--- config.mk ---
export PLATFORM = asap7
export DESIGN_NAME = ping_pong_drain_ctrl
export DESIGN_NICKNAME = d
export VERILOG_FILES = /design/src/rtl/ping_pong_drain_ctrl.sv
export SDC_FILE = /design/constraint.sdc
export NUM_CORES = 1
export LEC_CHECK = 0
export CAP_MARGIN = 15
export CORE_MARGIN = 1
export CORE_UTILIZATION = 55
export CORNER = TC
export DETAILED_ROUTE_END_ITERATION = 10
export DONT_BUFFER_PORTS = 1
export GPL_ROUTABILITY_DRIVEN = 0
export PLACE_DENSITY = 0.73
export SYNTH_ARGS = -nofsm -noshare
export SYNTH_HDL_FRONTEND = slang
export SYNTH_SLANG_ARGS = --single-unit
--- constraint.sdc ---
# times in ps, capacitances in fF
create_clock -name clk -period 340 [get_ports clk]
set_clock_uncertainty 10 [all_clocks]
set_input_delay 0 -clock clk [delete_from_list [all_inputs] [get_ports clk]]
set_output_delay 0 -clock clk [all_outputs]
set_load 1 [all_outputs]
--- src/rtl/ping_pong_drain_ctrl.sv ---
// ping_pong_drain_ctrl
//   Output-side ping-pong buffer for the attention datapath. Result words
//   from the accumulator wrapper fill one bank while the other bank drains
//   to the downstream consumer. The producer is stalled when both banks hold
//   undrained data. A flush closes a partially filled bank early.
//
// Ports
//   clk, rst_n          clock (rising edge), synchronous active-low reset
//   in_valid/in_data    producer word stream, accepted when in_ready=1
//   in_ready            write bank is free
//   flush               close the partially filled write bank
//   out_valid/out_data  word from the current read bank (0 when idle)
//   out_last            final word of the bank being drained
//   out_ready           consumer accepts the presented word
//   bank_valid[1:0]     per-bank "holds undrained data" flags
//   drain_idle          both banks empty and no partial fill in progress
module ping_pong_drain_ctrl #(
   parameter int DATA_WIDTH = 64,
   parameter int DEPTH      = 4,
   parameter int LEN_WIDTH  = $clog2(DEPTH) + 1
) (
   input  logic                  clk,
   input  logic                  rst_n,
   input  logic                  in_valid,
   input  logic [DATA_WIDTH-1:0] in_data,
   output logic                  in_ready,
   input  logic                  flush,
   output logic                  out_valid,
   output logic [DATA_WIDTH-1:0] out_data,
   output logic                  out_last,
   input  logic                  out_ready,
   output logic [1:0]            bank_valid,
   output logic                  drain_idle
);

   localparam int AW = $clog2(DEPTH);

   // Observable occupancy state, tracked alongside the datapath registers.
   typedef enum logic [1:0] {
      S_IDLE,
      S_FILL,
      S_FILL_DRAIN,
      S_FULL
   } state_t;

   logic [DATA_WIDTH-1:0]       mem [2][DEPTH];
   logic                        wr_sel, rd_sel;
   logic [AW-1:0]               wr_addr, rd_addr;
   logic [1:0][LEN_WIDTH-1:0]   len;
   state_t                      state;

   logic                        wr_sel_nxt, rd_sel_nxt;
   logic [AW-1:0]               wr_addr_nxt, rd_addr_nxt;
   logic [1:0][LEN_WIDTH-1:0]   len_nxt;
   logic [1:0]                  bank_valid_nxt;
   state_t                      state_nxt;

   logic                        wr_acc, rd_acc;
   logic                        close_full, close_flush, close;
   logic [LEN_WIDTH-1:0]        wr_addr_eff, close_len;

   assign in_ready   = ~bank_valid[wr_sel];
   assign out_valid  = bank_valid[rd_sel];
   assign out_data   = out_valid ? mem[rd_sel][rd_addr] : '0;
   assign out_last   = out_valid &
                       (LEN_WIDTH'(rd_addr) == len[rd_sel] - LEN_WIDTH'(1));
   assign drain_idle = (state == S_IDLE);

   assign wr_acc = in_valid & in_ready;
   assign rd_acc = out_valid & out_ready;

   // A word landing in the last slot closes the bank on its own; a flush in
   // that same cycle must not close the (fresh, empty) next bank as well.
   assign wr_addr_eff = LEN_WIDTH'(wr_addr) + LEN_WIDTH'(wr_acc);
   assign close_full  = wr_acc & (wr_addr == AW'(DEPTH - 1));
   assign close_flush = flush & in_ready & (wr_addr_eff != '0) & ~close_full;
   assign close       = close_full | close_flush;
   assign close_len   = close_full ? LEN_WIDTH'(DEPTH) : wr_addr_eff;

   always_comb begin
      wr_sel_nxt     = wr_sel;
      wr_addr_nxt    = wr_addr;
      rd_sel_nxt     = rd_sel;
      rd_addr_nxt    = rd_addr;
      len_nxt        = len;
      bank_valid_nxt = bank_valid;
      state_nxt      = state;

      if (close) begin
         len_nxt[wr_sel]        = close_len;
         bank_valid_nxt[wr_sel] = 1'b1;
         wr_sel_nxt             = ~wr_sel;
         wr_addr_nxt            = '0;
      end else if (wr_acc) begin
         wr_addr_nxt = wr_addr + AW'(1);
      end

      // Write bank is never valid and read bank always is, so the close above
      // and the drain-complete below always touch different banks.
      if (rd_acc) begin
         if (out_last) begin
            bank_valid_nxt[rd_sel] = 1'b0;
            rd_sel_nxt             = ~rd_sel;
            rd_addr_nxt            = '0;
         end else begin
            rd_addr_nxt = rd_addr + AW'(1);
         end
      end

      case (bank_valid_nxt)
         2'b00:   state_nxt = (wr_addr_nxt == '0) ? S_IDLE : S_FILL;
         2'b11:   state_nxt = S_FULL;
         default: state_nxt = S_FILL_DRAIN;
      endcase
   end

   always_ff @(posedge clk) begin
      if (!rst_n) begin
         wr_sel     <= 1'b0;
         rd_sel     <= 1'b0;
         wr_addr    <= '0;
         rd_addr    <= '0;
         len        <= '0;
         bank_valid <= 2'b00;
         state      <= S_IDLE;
      end else begin
         wr_sel     <= wr_sel_nxt;
         rd_sel     <= rd_sel_nxt;
         wr_addr    <= wr_addr_nxt;
         rd_addr    <= rd_addr_nxt;
         len        <= len_nxt;
         bank_valid <= bank_valid_nxt;
         state      <= state_nxt;
      end
   end

   // Storage needs no reset: out_data is masked until a bank is closed.
   always_ff @(posedge clk) begin
      if (rst_n && wr_acc) mem[wr_sel][wr_addr] <= in_data;
   end

endmodule

# ---- Yosys cells after proc, flatten, opt, wreduce, memory -nomap -nowiden
# Memory sizes are Yosys's and may differ from the RTL's. A register that Yosys moved wholly into a read port is not among the register bits.
# Cells that the tools add are included.
dict set report op_classes {
  n_shift 0
  n_div 0
  eq_ne 3
  multipliers 0
  reduce_logical 9
  addsub 4
  muxes 32
  n_lt_le_gt_ge 7
  bitwise 17
}
# operator count
set ops {}
lappend ops {{$mux 256} 1}
lappend ops {{$mux 64} 4}
lappend ops {{$bmux 64 s2} 1}
lappend ops {{$demux 64 s2} 1}
lappend ops {{$mux 2} 6}
lappend ops {{$mux 3} 4}
lappend ops {{$mux 1} 10}
lappend ops {{$and 1x1->1} 7}
lappend ops {{$bwmux 6} 1}
lappend ops {{$ge 3x3->1 const B} 2}
lappend ops {{$logic_not 2->1} 3}
lappend ops {{$not 2->3} 2}
lappend ops {{$add 2x1->2 const B} 2}
lappend ops {{$eq 2x2->1 const B} 2}
lappend ops {{$logic_and 1x1->1} 4}
lappend ops {{$lt 1x2->1 const B} 2}
lappend ops {{$not 1->1} 4}
lappend ops {{$pmux 2 s2} 1}
lappend ops {{$add 2x1->3} 1}
lappend ops {{$demux 3 s1} 1}
lappend ops {{$eq 2x3->1} 1}
lappend ops {{$lt 3x1->1 const B} 1}
lappend ops {{$reduce_bool 3->1} 1}
lappend ops {{$sub 3x1->3 const B} 1}
lappend ops {{7 further kinds} 9}
dict set report word_totals {
  elab_cells 81
  rom_bits 0
  output_inout_bits 70
  reg_bits 16
  memories 1
  latch_bits 0
  ramBits 512
}
# name words word_bits rd rd_clocked_by_memory_dff write_ports line_no
set mem_list {}
lappend mem_list {mem 2 256 1 1 1 46} ;# logic [DATA_WIDTH-1:0] mem [2][DEPTH];

# ---- Depth between registers and ports, before layout
# Gate-level depths: netlist (run 1).
dict set report logic_depth {
  depth_word 15
  depth_mapped 10
}

# ---- Worst setup path before layout (run 1)
# Ideal clock, no wire load.
dict set report synth_timing {
  path_kind {register to register}
  start {reg wr_sel}
  end {mem mem[0][33] (netlist name)}
  slack_ps -3.5
  period_less_slack_ps 343.5
  t_arrival_ps 316.6
  stages_incl_launch_ff 11
  required_ps 313.1
  path_cell_list {DFFHQNx1 INVx2 AO21x2 BUFx6f AND3x2 AND2x4 AND3x2 BUFx12f BUFx12f BUFx12f AO21x2}
}
dict set report synth_via {
  elab_chain_len 7
}
# element line_no
set synth_rtl {}
lappend synth_rtl {{start, declared} 47} ;# logic wr_sel, rd_sel;
lappend synth_rtl {{start signal, assigned} 127} ;# wr_sel <= wr_sel_nxt;
lappend synth_rtl {{$mux 1 (not written as such) (2 in series)} 62} ;# assign in_ready = ~bank_valid[wr_sel];
lappend synth_rtl {{$not 1->1} 62}
lappend synth_rtl {{named net in_ready} 26} ;# output logic in_ready,
lappend synth_rtl {{$and 1x1->1} 69} ;# assign wr_acc = in_valid & in_ready;
lappend synth_rtl {{$logic_and 1x1->1} 139} ;# if (rst_n && wr_acc) mem[wr_sel][wr_addr] <= in_data;
lappend synth_rtl {{$mux 1} 139}
lappend synth_rtl {{$mux 256 (not written as such)} 139}
lappend synth_rtl {{end, declared} 46}
# The timed path passes the listed nets, and every way through them passes these cells. The select of a mux whose other input is x is not followed.

# ---- Worst setup path after layout (run 1)
dict set report layout_timing {
  start {reg bank_valid[0]}
  end {out out_data[21]}
}
dict set report layout_via {
  elab_chain_len 3
}
# element line_no
set layout_rtl {}
lappend layout_rtl {{start, declared} 32} ;# output logic [1:0] bank_valid,
lappend layout_rtl {{start signal, assigned} 132} ;# bank_valid <= bank_valid_nxt;
lappend layout_rtl {{$mux 1 (not written as such) (2 in series)} 63} ;# assign out_valid = bank_valid[rd_sel];
lappend layout_rtl {{$mux 64} 64} ;# assign out_data = out_valid ? mem[rd_sel][rd_addr] : '0;
lappend layout_rtl {{end, declared} 29} ;# output logic [DATA_WIDTH-1:0] out_data,
# Every way passes these cells. The select of a mux whose other input is x is not followed.

==> results.py, run 1 <==
metrics = {
    "power": {
        "p_leak_nw": 419.6,
        "power_density_nw_per_um2": 15580,
        "ir_drop_mv": 6.440,
    },
    "detailed_routing": {
        "wl_m4_um": 863,
        "drc_errors": 0,
        "dr.pass1.iters": 5,
        "m2Wirelength_um": 3005,
        "dr.max_layer_used": "M5",
        "wirelength_um": 7772,
        "final_antenna_net_count": 0,
        "m3_length_um": 3769,
        "first_iter_violations": 626,
        "vias_per_cell": 7.345,
        "wl_per_cell_um": 2.226,
        "vias": 25650,
    },
    "synthesis": {
        "synth_comb_area_leader": "simple AND/OR/NAND/NOR gates",
        "synth-adder-area-share_pct": 0,
        "yosys-top-cells-area": "DFFHQNx1 (43%), NOR2x1 (13%), AO21x1 (11%), OA211x2 (8.5%), NAND2x1 (6.5%)",
        "synth_xor_area_share_pct": 0.1339,
        "yosysTopAreaCellShare_pct": 42.93,
        "syn-num-nets": 2900,
        "yosysTopAreaCell": "DFFHQNx1",
        "async_flop_share_pct": 0,
        "avgSynthCellArea_um2": 0.1269,
        "synth-compound-area-share_pct": 21.97,
        "netlist_area_um2": 359.3,
        "synth_cell_types": 27,
        "synth_common_cells": "DFFHQNx1 (529), NOR2x1 (515), AO21x1 (468), INVx1 (269), NAND2x1 (266)",
        "ys.flop_type": "DFFHQNx1",
        "yosys_warnings": 1,
        "ys_seq_elements": 529,
        "synthCells": 2831,
        "seq_area_frac_synth_pct": 42.93,
        "synth.most_common_cell": "DFFHQNx1",
        "synthSimpleGateAreaFrac_pct": 24.61,
    },
    "cts": {
        "cts_root_buffer": "BUFx8",
        "cts.path.max_buffers": 3,
        "cts_tree": "built",
        "htree_levels": 1,
        "cts_made_buffers": 28,
        "cts_sinks": 529,
        "insertion_delay_ps": 104,
        "clkTransAtPathRegs_ps": 19,
    },
    "critical_path": {
        "r2r-start": "wr_sel$_SDFFE_PN0P_",
        "critPathCaptureType": "output pin",
        "crit_type": "reg2out",
        "critPathRequiredTime_ps": 330,
        "path_max_fanout": 65,
        "r2r_cells": 9,
        "worstReg2RegEnd": "mem[0][33]$_DFFE_PP_",
        "crit_end": "out_data[21]",
        "ff2ff_setup_slack_ps": 1,
        "worstPathArrival_ps": 396,
        "critical_path.startpoint_type": "flop",
        "worstSetupStartpoint": "bank_valid[0]$_SDFF_PN0_",
    },
    "sta": {
        "setup_ws_ps": -65.83,
        "fin_tns_setup_ps": -2603,
        "period_share_pct": 119.4,
        "max-slew-margin-rel_pct": 29.62,
        "layout_min_cycle_time_ps": 405.8,
        "finalHoldViolCount": 0,
        "finalSetupViolCount": 64,
        "rsz0062_at_grt": "true",
        "slew_viol_final": 0,
        "clock.fmax_mhz": 2464,
        "worst_pin_slew_ps": 225.2,
    },
    "run_status": {
        "status": "finished with violations",
        "violations": "negative setup slack",
    },
    "floorplan": {
        "start_util_pct": 55.54,
        "die_area_um2": 759.5,
        "die_y_um": 27.56,
        "rows": 94,
        "core_um2": 646.9,
        "io_pins": 139,
        "die_width_um": 27.56,
    },
    "place": {
        "portBuffers": 0,
        "post-place-cells": 2958,
        "dp_hpwl_um": 4354,
    },
    "finish": {
        "n_antenna_cell": 0,
        "instances_no_fill": 3492,
        "drive_gt1_share_pct": 31.36,
        "area_growth_pct": 16.24,
        "nets": 3303,
    },
    "global_route": {
        "grt_max_degree": 67,
        "grt.overflow.total": 0,
        "grt_pass1_vias": 23650,
        "grt_pass1_wl_um": 12010,
        "grt_usage_pct": 11.83,
    },
    "min_path": {
        "min_path_type": "in2reg",
    },
    "job": {
        "max-cap-violations": 0,
    },
}
[cells in the final DEF (no fill, tap or decap), types with 2 or more instances in the layout]
cell	Yosys	layout
AND2x2	6	5
AND2x4	3	4
AND3x1	78	68
AND3x2	4	11
AND3x4	0	3
AO21x1	468	468
AO21x2	51	51
AO32x1	3	3
AO33x2	2	2
AOI21x1	3	3
BUFx10	0	11
BUFx12f	41	41
BUFx16f	0	40
BUFx2	123	428
BUFx24	0	7
BUFx3	48	34
BUFx4f	2	9
BUFx6f	8	66
BUFx8	0	4
DFFHQNx1	529	525
DFFHQNx2	0	2
DFFHQNx3	0	2
INVx1	269	267
INVx2	2	2
INVx3	0	6
NAND2x1	266	263
NAND2x2	0	3
NAND3x1	2	2
NOR2x1	515	503
NOR2x2	0	12
OA211x2	261	261
OA21x2	10	10
OR3x1	131	131
XNOR2x2	3	3
[logic make-up after synthesis]
family | Yosys count
and+or+nand+nor | 1006
DFF | 529
AOI/OAI and AO/OA | 800
buffers and inverters | 493
xor gates and xnor gates | 3
[worst max-delay path: stages, from the launching register on]
cell and delay (ps):
DFFHQNx1 62, BUFx3 31, NAND2x1 12, OA21x2 31
BUFx12f 29, AND3x1 58
[sequential cells by signal, indices dropped and copies added, names as in the netlist, named ones only]
register / count
bank_valid: 2
state: 2
rd_sel: 1
len: 6
wr_sel: 1
wr_addr: 2
rd_addr: 2
mem: 512
[layer usage]
layer / GRT usage (%) / up-vias
M1: - / 10120
M2: 29.55 / 13850
M3: 24.43 / 1534
M4: 1.984 / 141
M5: 1.478 / 0
M6: 0 / 0
M7: 0 / -
[report_power, final]
| part | internal (mW) | switching (mW) | leakage, nW | total (mW) |
|---|---|---|---|---|
| Sequential | 2.83 | 0.428 | 118 | 3.25 |
| Clock | 0.763 | 0.646 | 19.5 | 1.41 |
| Combinational | 1.16 | 0.684 | 283 | 1.85 |
| Total | 4.75 | 1.76 | 420 | 6.51 |
[layout make-up]
cell class                      instances  area (µm²)
Fill cell                            2995       229.2
Multi-Input combinational cell       1809       169.2
Sequential cell                       529       154.3
Timing Repair Buffer                  595       62.30
Clock buffer                           46       12.25
Inverter                              271       11.98
Tap cell                              236       6.882
Clock inverter                          6      0.6853
[worst min path at each step]
stage	from	end	slack [ps]	cells past startpoint
floorplan	in_data[57]	mem[0][185]$_DFFE_PP_	-2	1
global placement	rst_n	rd_addr[1]$_SDFFE_PN0P_	-7	1
detailed placement	rst_n	rd_addr[1]$_SDFFE_PN0P_	-8	1
CTS	in_data[0]	mem[1][64]$_DFFE_PP_	0.5	7
global route	in_data[0]	mem[0][64]$_DFFE_PP_	2	7
finish	in_data[0]	mem[0][64]$_DFFE_PP_	4	7
[what timing repair did]
| action | in CTS | in global routing |
|---|---|---|
| setup endpoints to repair | 64 | 296 |
| gates resized for setup | 127 | 58 |
| hold buffers | 424 | 1 |
| endpoints found under the hold margin | 529 | 1 |
| setup buffers | 8 | 8 |
| pin swaps | 26 | 17 |
| cloned | 33 | 10 |
[per-stage QoR]
stage / hold WS (ps) / instance area [µm²] / setup WS, ps / total power, mW / utilization, %
6_report: 4.339 / 417.7 / -65.83 / 6.509 / 64.57
5_1_grt: 1.808 / 417.7 / -73.45 / 6.685 / 64.57
4_1_cts: 0.5083 / 412.2 / -35.25 / 6.495 / 63.73
3_5_place_dp: -7.643 / 356.9 / 19.03 / 5.009 / 55.17
3_3_place_gp: -7.334 / 356.9 / 22.86 / 4.979 / 55.17
2_1_floorplan: -1.802 / 359.3 / 1.541 / 4.859 / -
(Power assumes the default switching activity.)
==> inputs of run 2 (changes only) <==
--- a/config.mk
+++ b/config.mk
@@ -12,7 +12,7 @@
 export DETAILED_ROUTE_END_ITERATION = 10
 export DONT_BUFFER_PORTS = 1
 export GPL_ROUTABILITY_DRIVEN = 0
-export PLACE_DENSITY = 0.73
+export PLACE_DENSITY = 0.7
 export SYNTH_ARGS = -nofsm -noshare
 export SYNTH_HDL_FRONTEND = slang
 export SYNTH_SLANG_ARGS = --single-unit
==> constraint.sdc (replaced) <==
# times in ps, capacitances in fF
create_clock -name clk -period 520 [get_ports clk]
set_clock_uncertainty 10 [all_clocks]
set_input_delay 0 -clock clk [delete_from_list [all_inputs] [get_ports clk]]
set_output_delay 0 -clock clk [all_outputs]
set_load 5 [all_outputs]
==> run 2 against run 1 <==
The flow now finishes without violations. Combinational power shrank 30%. Critical path depth shrank 1. Register-to-register slack gained 57 ps. Worst hold slack lost 0.55 ps. Non-clock buffer count grew 34. Design area shrank 3.7%. Sequential share of layout area grew 1.4 points. First-iteration DRC count shrank 5.0%. Core utilization shrank 2.4 points. Critical path type unchanged. Largest power group unchanged.
==> results.py, run 2 (synthesized netlist as in run 1, its figures left out) <==
metrics = {
    "power": {
        "internal-power_mw": 3.103,
        "pwr-share-seq_pct": 49.5,
        "p_leak_nw": 359.8,
        "ir_drop_mv": 4.347,
        "clock_power_share_pct": 20.4,
        "combPwrFrac_pct": 30.1,
        "p_switching_mw": 1.187,
        "netSwitchingFraction_pct": 27.66,
        "power_density_nw_per_um2": 10670,
    },
    "floorplan": {
        "die_width_um": 27.56,
        "core_um2": 646.9,
        "start_util_pct": 55.54,
        "rows": 94,
        "io_pins": 139,
        "die_y_um": 27.56,
        "die_area_um2": 759.5,
    },
    "finish": {
        "stdcell_area_um2": 402.0,
        "largest_register_ffs": 512,
        "drive_gt1_share_pct": 31.30,
        "fillers": 3294,
        "top_regs": "mem x512, len x6",
        "n_antenna_cell": 0,
        "layout_common_cells": "BUFx2 (590), DFFHQNx1 (526), NOR2x1 (515)",
        "final_common_cell": "BUFx2",
        "area_growth_pct": 11.89,
        "nets": 3338,
        "top_register": "mem",
    },
    "critical_path": {
        "worstPathArrival_ps": 467,
        "cp_slowest_cell": "DFFHQNx3",
        "path_max_fanout": 48,
        "ff2ff_setup_slack_ps": 58,
        "r2r-start": "wr_sel$_SDFFE_PN0P_",
        "critPathRequiredTime_ps": 510,
        "crit_chain": "BUFx6f -> OA211x2 -> OR3x1 -> AND3x1",
        "critPathCaptureType": "output pin",
        "slowest_delay_ps": 142,
        "r2r_cells": 10,
        "critical_path.startpoint_type": "flop",
        "crit_type": "reg2out",
        "worstReg2RegEnd": "mem[1][232]$_DFFE_PP_",
    },
    "min_path": {
        "min_path_type": "in2reg",
        "worstHoldStart": "in_data[11]",
        "holdPathStages": 7,
        "whs_endpoint": "mem[1][203]$_DFFE_PP_",
    },
    "sta": {
        "rsz0062_at_grt": "false",
        "slew_viol_final": 0,
        "finalHoldViolCount": 0,
        "layout_min_cycle_time_ps": 476.8,
        "worst_pin_slew_ps": 211.5,
        "clock.fmax_mhz": 2097,
        "hold_ws_ps": 3.789,
        "max-slew-margin-rel_pct": 33.92,
        "period_share_pct": 91.69,
        "finalSetupViolCount": 0,
        "fin_tns_setup_ps": 0,
    },
    "global_route": {
        "grt_usage_pct": 11.29,
        "grt_pass1_wl_um": 11570,
        "grt_pass1_vias": 23630,
        "grt_max_degree": 132,
        "grt.overflow.total": 0,
    },
    "detailed_routing": {
        "final_antenna_net_count": 0,
        "m3_length_um": 3578,
        "wirelength_um": 7325,
        "dr.pass1.iters": 4,
        "m2Wirelength_um": 2883,
        "wl_per_cell_um": 2.077,
        "vias_per_cell": 7.126,
        "first_iter_violations": 595,
        "wl_m4_um": 702,
        "drc_errors": 0,
        "vias": 25140,
    },
    "cts": {
        "postCtsSetupBuffers": 0,
        "cts.path.max_buffers": 3,
        "cts_made_buffers": 29,
        "cts_root_buffer": "BUFx8",
        "insertion_delay_ps": 103,
        "clkTransAtPathRegs_ps": 19,
        "cts_hold_buffers": 582,
        "cts_sinks": 529,
        "cts_tree": "built",
        "cts_resized": 0,
        "htree_levels": 1,
    },
    "run_status": {
        "status": "complete, no violations",
    },
    "place": {
        "dp_hpwl_um": 3879,
        "portBuffers": 0,
        "dpl_cell_area_um2": 347.5,
    },
    "job": {
        "max-cap-violations": 0,
    },
}
run 2: changes by cell type in the layout (fill, tap and decap cells not counted), sizes merged:
cell	change
INV	+4
BUF	+32
CKINVDC	-1
run 2: critical path, delay by kind of cell, from the launching register on:
family | cells | cell delay (ps)
AND/OR/NAND/NOR | 2 | 65
AO/OA/AOI/OAI | 1 | 56
flip-flops | 1 | 142
buffers and inverters | 1 | 61
run 2: stage by stage:
stage | power (mW) | instances | setup WS (ps) | utilization (%)
2_1_floorplan | 3.211 | 2831 | 172.4 | -
3_3_place_gp | 3.263 | 2890 | 113.8 | 53.73
3_5_place_dp | 3.282 | 2890 | 104.0 | 53.73
4_1_cts | 4.291 | 3525 | 46.18 | 62.13
5_1_grt | 4.414 | 3527 | 27.59 | 62.15
6_report | 4.290 | 3527 | 43.20 | 62.15
run 2: layout make-up:
class,count,area [µm²],share of cell area [%]
timing repair buffer,629,49.13,12.22
sequential,529,154.3,38.39
clock inverter,9,0.8019,0.1995
tap,236,6.882,1.712
clock buffer,44,11.11,2.763
inverter,271,11.93,2.967
multi-input combinational,1809,167.8,41.75
run 2: worst max path at each step:
| stage | end | start | slack, ps | cells after the start |
|---|---|---|---|---|
| after floorplan | mem[0][33]$_DFFE_PP_ | wr_sel$_SDFFE_PN0P_ | 172 | 10 |
| after global placement | mem[0][55]$_DFFE_PP_ | wr_sel$_SDFFE_PN0P_ | 114 | 7 |
| after detailed placement | mem[0][60]$_DFFE_PP_ | wr_sel$_SDFFE_PN0P_ | 104 | 7 |
| after CTS | out_data[39] | flop | 46 | 5 |
| after global routing | out_data[39] | flop | 28 | 5 |
| final | out_data[19] | flop | 43 | 4 |
run 2: power groups by stage:
stage	sequential, mW	clock (mW)	combinational (mW)
after floorplan	2.14	0	1.07
after global placement	2.16	0	1.10
after detailed placement	2.17	0	1.11
after CTS	2.13	0.884	1.28
after global routing	2.14	0.916	1.35
final	2.12	0.876	1.29
run 2: layer usage:
metal | global-route usage, % | part of all wire, %
M7 | 0 | 0
M6 | 0 | 0
M5 | 1.735 | 2.2
M4 | 1.919 | 9.6
M3 | 23.80 | 49
M2 | 27.25 | 39
==> inputs of run 3 (changes only) <==
==> constraint.sdc (replaced) <==
# times in ps, capacitances in fF
create_clock -name clk -period 620 [get_ports clk]
set_clock_uncertainty 10 [all_clocks]
set_input_delay 0 -clock clk [delete_from_list [all_inputs] [get_ports clk]]
set_output_delay 0 -clock clk [all_outputs]
set_load 5 [all_outputs]
==> run 3 against run 2 <==
Design area fell by 0.45%. First-iteration DRC count is 1.7% lower. Non-clock buffer count down 19. Global-route usage shrank 0.23 points. Sequential share of layout area rose by 0.17 points. Worst hold slack better by 1.7 ps. Critical path depth grew 1. Power down 15%. Setup slack better by 13 ps. Routed wire length down 3.1%. Clock-buffer cell count down 2. Register-to-register slack improved by 71 ps. Largest cell class unchanged.
==> results.py, run 3 (synthesized netlist as in run 1, its figures left out) <==
metrics = {
    "cts": {
        "cts_made_buffers": 29,
        "htree_levels": 1,
        "cts_resized": 0,
        "cts_tree": "built",
        "insertion_delay_ps": 101,
        "cts_sinks": 529,
        "cts_hold_buffers": 570,
        "cts.path.max_buffers": 3,
        "cts_root_buffer": "BUFx8",
        "clkTransAtPathRegs_ps": 17,
        "postCtsSetupBuffers": 0,
    },
    "detailed_routing": {
        "dr.pass1.iters": 6,
        "first_iter_violations": 585,
        "vias": 25200,
        "vias_per_cell": 7.184,
        "wirelength_um": 7100,
        "wl_per_cell_um": 2.024,
        "drc_errors": 0,
        "final_antenna_net_count": 0,
    },
    "floorplan": {
        "io_pins": 139,
        "rows": 94,
        "die_area_um2": 759.5,
        "start_util_pct": 55.54,
        "die_width_um": 27.56,
        "core_um2": 646.9,
        "die_y_um": 27.56,
    },
    "global_route": {
        "grt_max_degree": 129,
        "grt_usage_pct": 11.06,
        "grt.overflow.total": 0,
        "grt_pass1_vias": 23750,
        "grt_pass1_wl_um": 11440,
    },
    "finish": {
        "fillers": 3279,
        "final_common_cell": "BUFx2",
        "n_antenna_cell": 0,
        "seq_area_um2": 154.3,
        "stdcell_area_um2": 400.2,
        "layout_common_cells": "BUFx2 (574), DFFHQNx1 (526), NOR2x1 (515)",
        "area_growth_pct": 11.39,
        "largest_register_ffs": 512,
        "multi_input_comb_area_um2": 167.8,
        "top_regs": "mem x512, len x6",
        "top_register": "mem",
        "nets": 3319,
        "drive_gt1_share_pct": 30.90,
    },
    "critical_path": {
        "critPathCaptureType": "output pin",
        "critical_path.startpoint_type": "flop",
        "worstPathArrival_ps": 554,
        "crit_type": "reg2out",
        "critPathRequiredTime_ps": 610,
        "path_max_fanout": 98,
    },
    "sta": {
        "fin_tns_setup_ps": 0,
        "max-slew-margin-rel_pct": 15.99,
        "clock.fmax_mhz": 1774,
        "slew_viol_final": 0,
        "finalSetupViolCount": 0,
        "hold_ws_ps": 5.505,
        "layout_min_cycle_time_ps": 563.6,
        "worst_pin_slew_ps": 268.8,
        "finalHoldViolCount": 0,
        "period_share_pct": 90.91,
        "rsz0062_at_grt": "false",
    },
    "power": {
        "ir_drop_mv": 2.854,
        "power_density_nw_per_um2": 9074,
        "p_leak_nw": 353.0,
    },
    "place": {
        "dpl_cell_area_um2": 346.0,
        "portBuffers": 0,
        "dp_hpwl_um": 3795,
    },
    "min_path": {
        "min_path_type": "in2reg",
    },
    "job": {
        "max-cap-violations": 0,
    },
    "run_status": {
        "status": "complete, no violations",
    },
}
[run 3: cell types whose count changed in the layout (fill, tap and decap cells not counted), sizes merged]
cell / delta
BUF: -21
CKINVDC: +2
[run 3: report_power, final]
| part | total, mW | internal [mW] | switching [mW] |
|---|---|---|---|
| clock network | 0.748 | 0.389 | 0.358 |
| registers | 1.78 | 1.55 | 0.234 |
| logic | 1.10 | 0.688 | 0.411 |
[run 3: through the flow]
stage / utilization (%) / instances / total power, mW / setup WS (ps)
finish: 61.87 / 3508 / 3.632 / 56.39
global route: 61.87 / 3508 / 3.738 / 42.63
CTS: 61.86 / 3507 / 3.630 / 65.04
detailed placement: 53.48 / 2884 / 2.752 / 174.7
global placement: 53.48 / 2884 / 2.739 / 179.6
floorplan: - / 2831 / 2.693 / 272.4
[run 3: layout make-up]
cell class / count / area share, %
clock buffer: 42 / 2.809
multi-input combinational: 1809 / 41.94
tap: 236 / 1.719
clock inverter: 11 / 0.3497
timing repair buffer: 610 / 11.65
inverter: 271 / 2.980
sequential: 529 / 38.56
[run 3: path summary, 6_finish.rpt]
| check | endpoint | start | slack (ps) | depth (start not counted) |
|---|---|---|---|---|
| min | mem[1][13]$_DFFE_PP_ | in_data[13] | 6 | 7 |
| min reg2reg | mem[0][8]$_DFFE_PP_ | mem[0][8]$_DFFE_PP_ | 61 | 2 |
| max reg2reg | mem[1][165]$_DFFE_PP_ | wr_sel$_SDFFE_PN0P_ | 129 | 10 |
| max | out_data[4] | rd_addr[0]$_SDFFE_PN0P_ | 56 | 5 |
[run 3: per-layer routing]
layer	vias up	wire, µm	GRT usage, %	share of wire [%]
M7	-	0	0	0
M6	0	0	0	0
M5	0	108	1.127	1.5
M4	128	658	2.146	9.3
M3	1216	3541	23.81	50
M2	13710	2792	26.42	39
M1	10150	-	-	-
[run 3: worst max-delay path, cell delays in order, from the launching register on]
cell and delay [ps]:
DFFHQNx3 117, INVx3 100, BUFx3 78, OA211x2 57, OR3x1 29, AND3x1 36
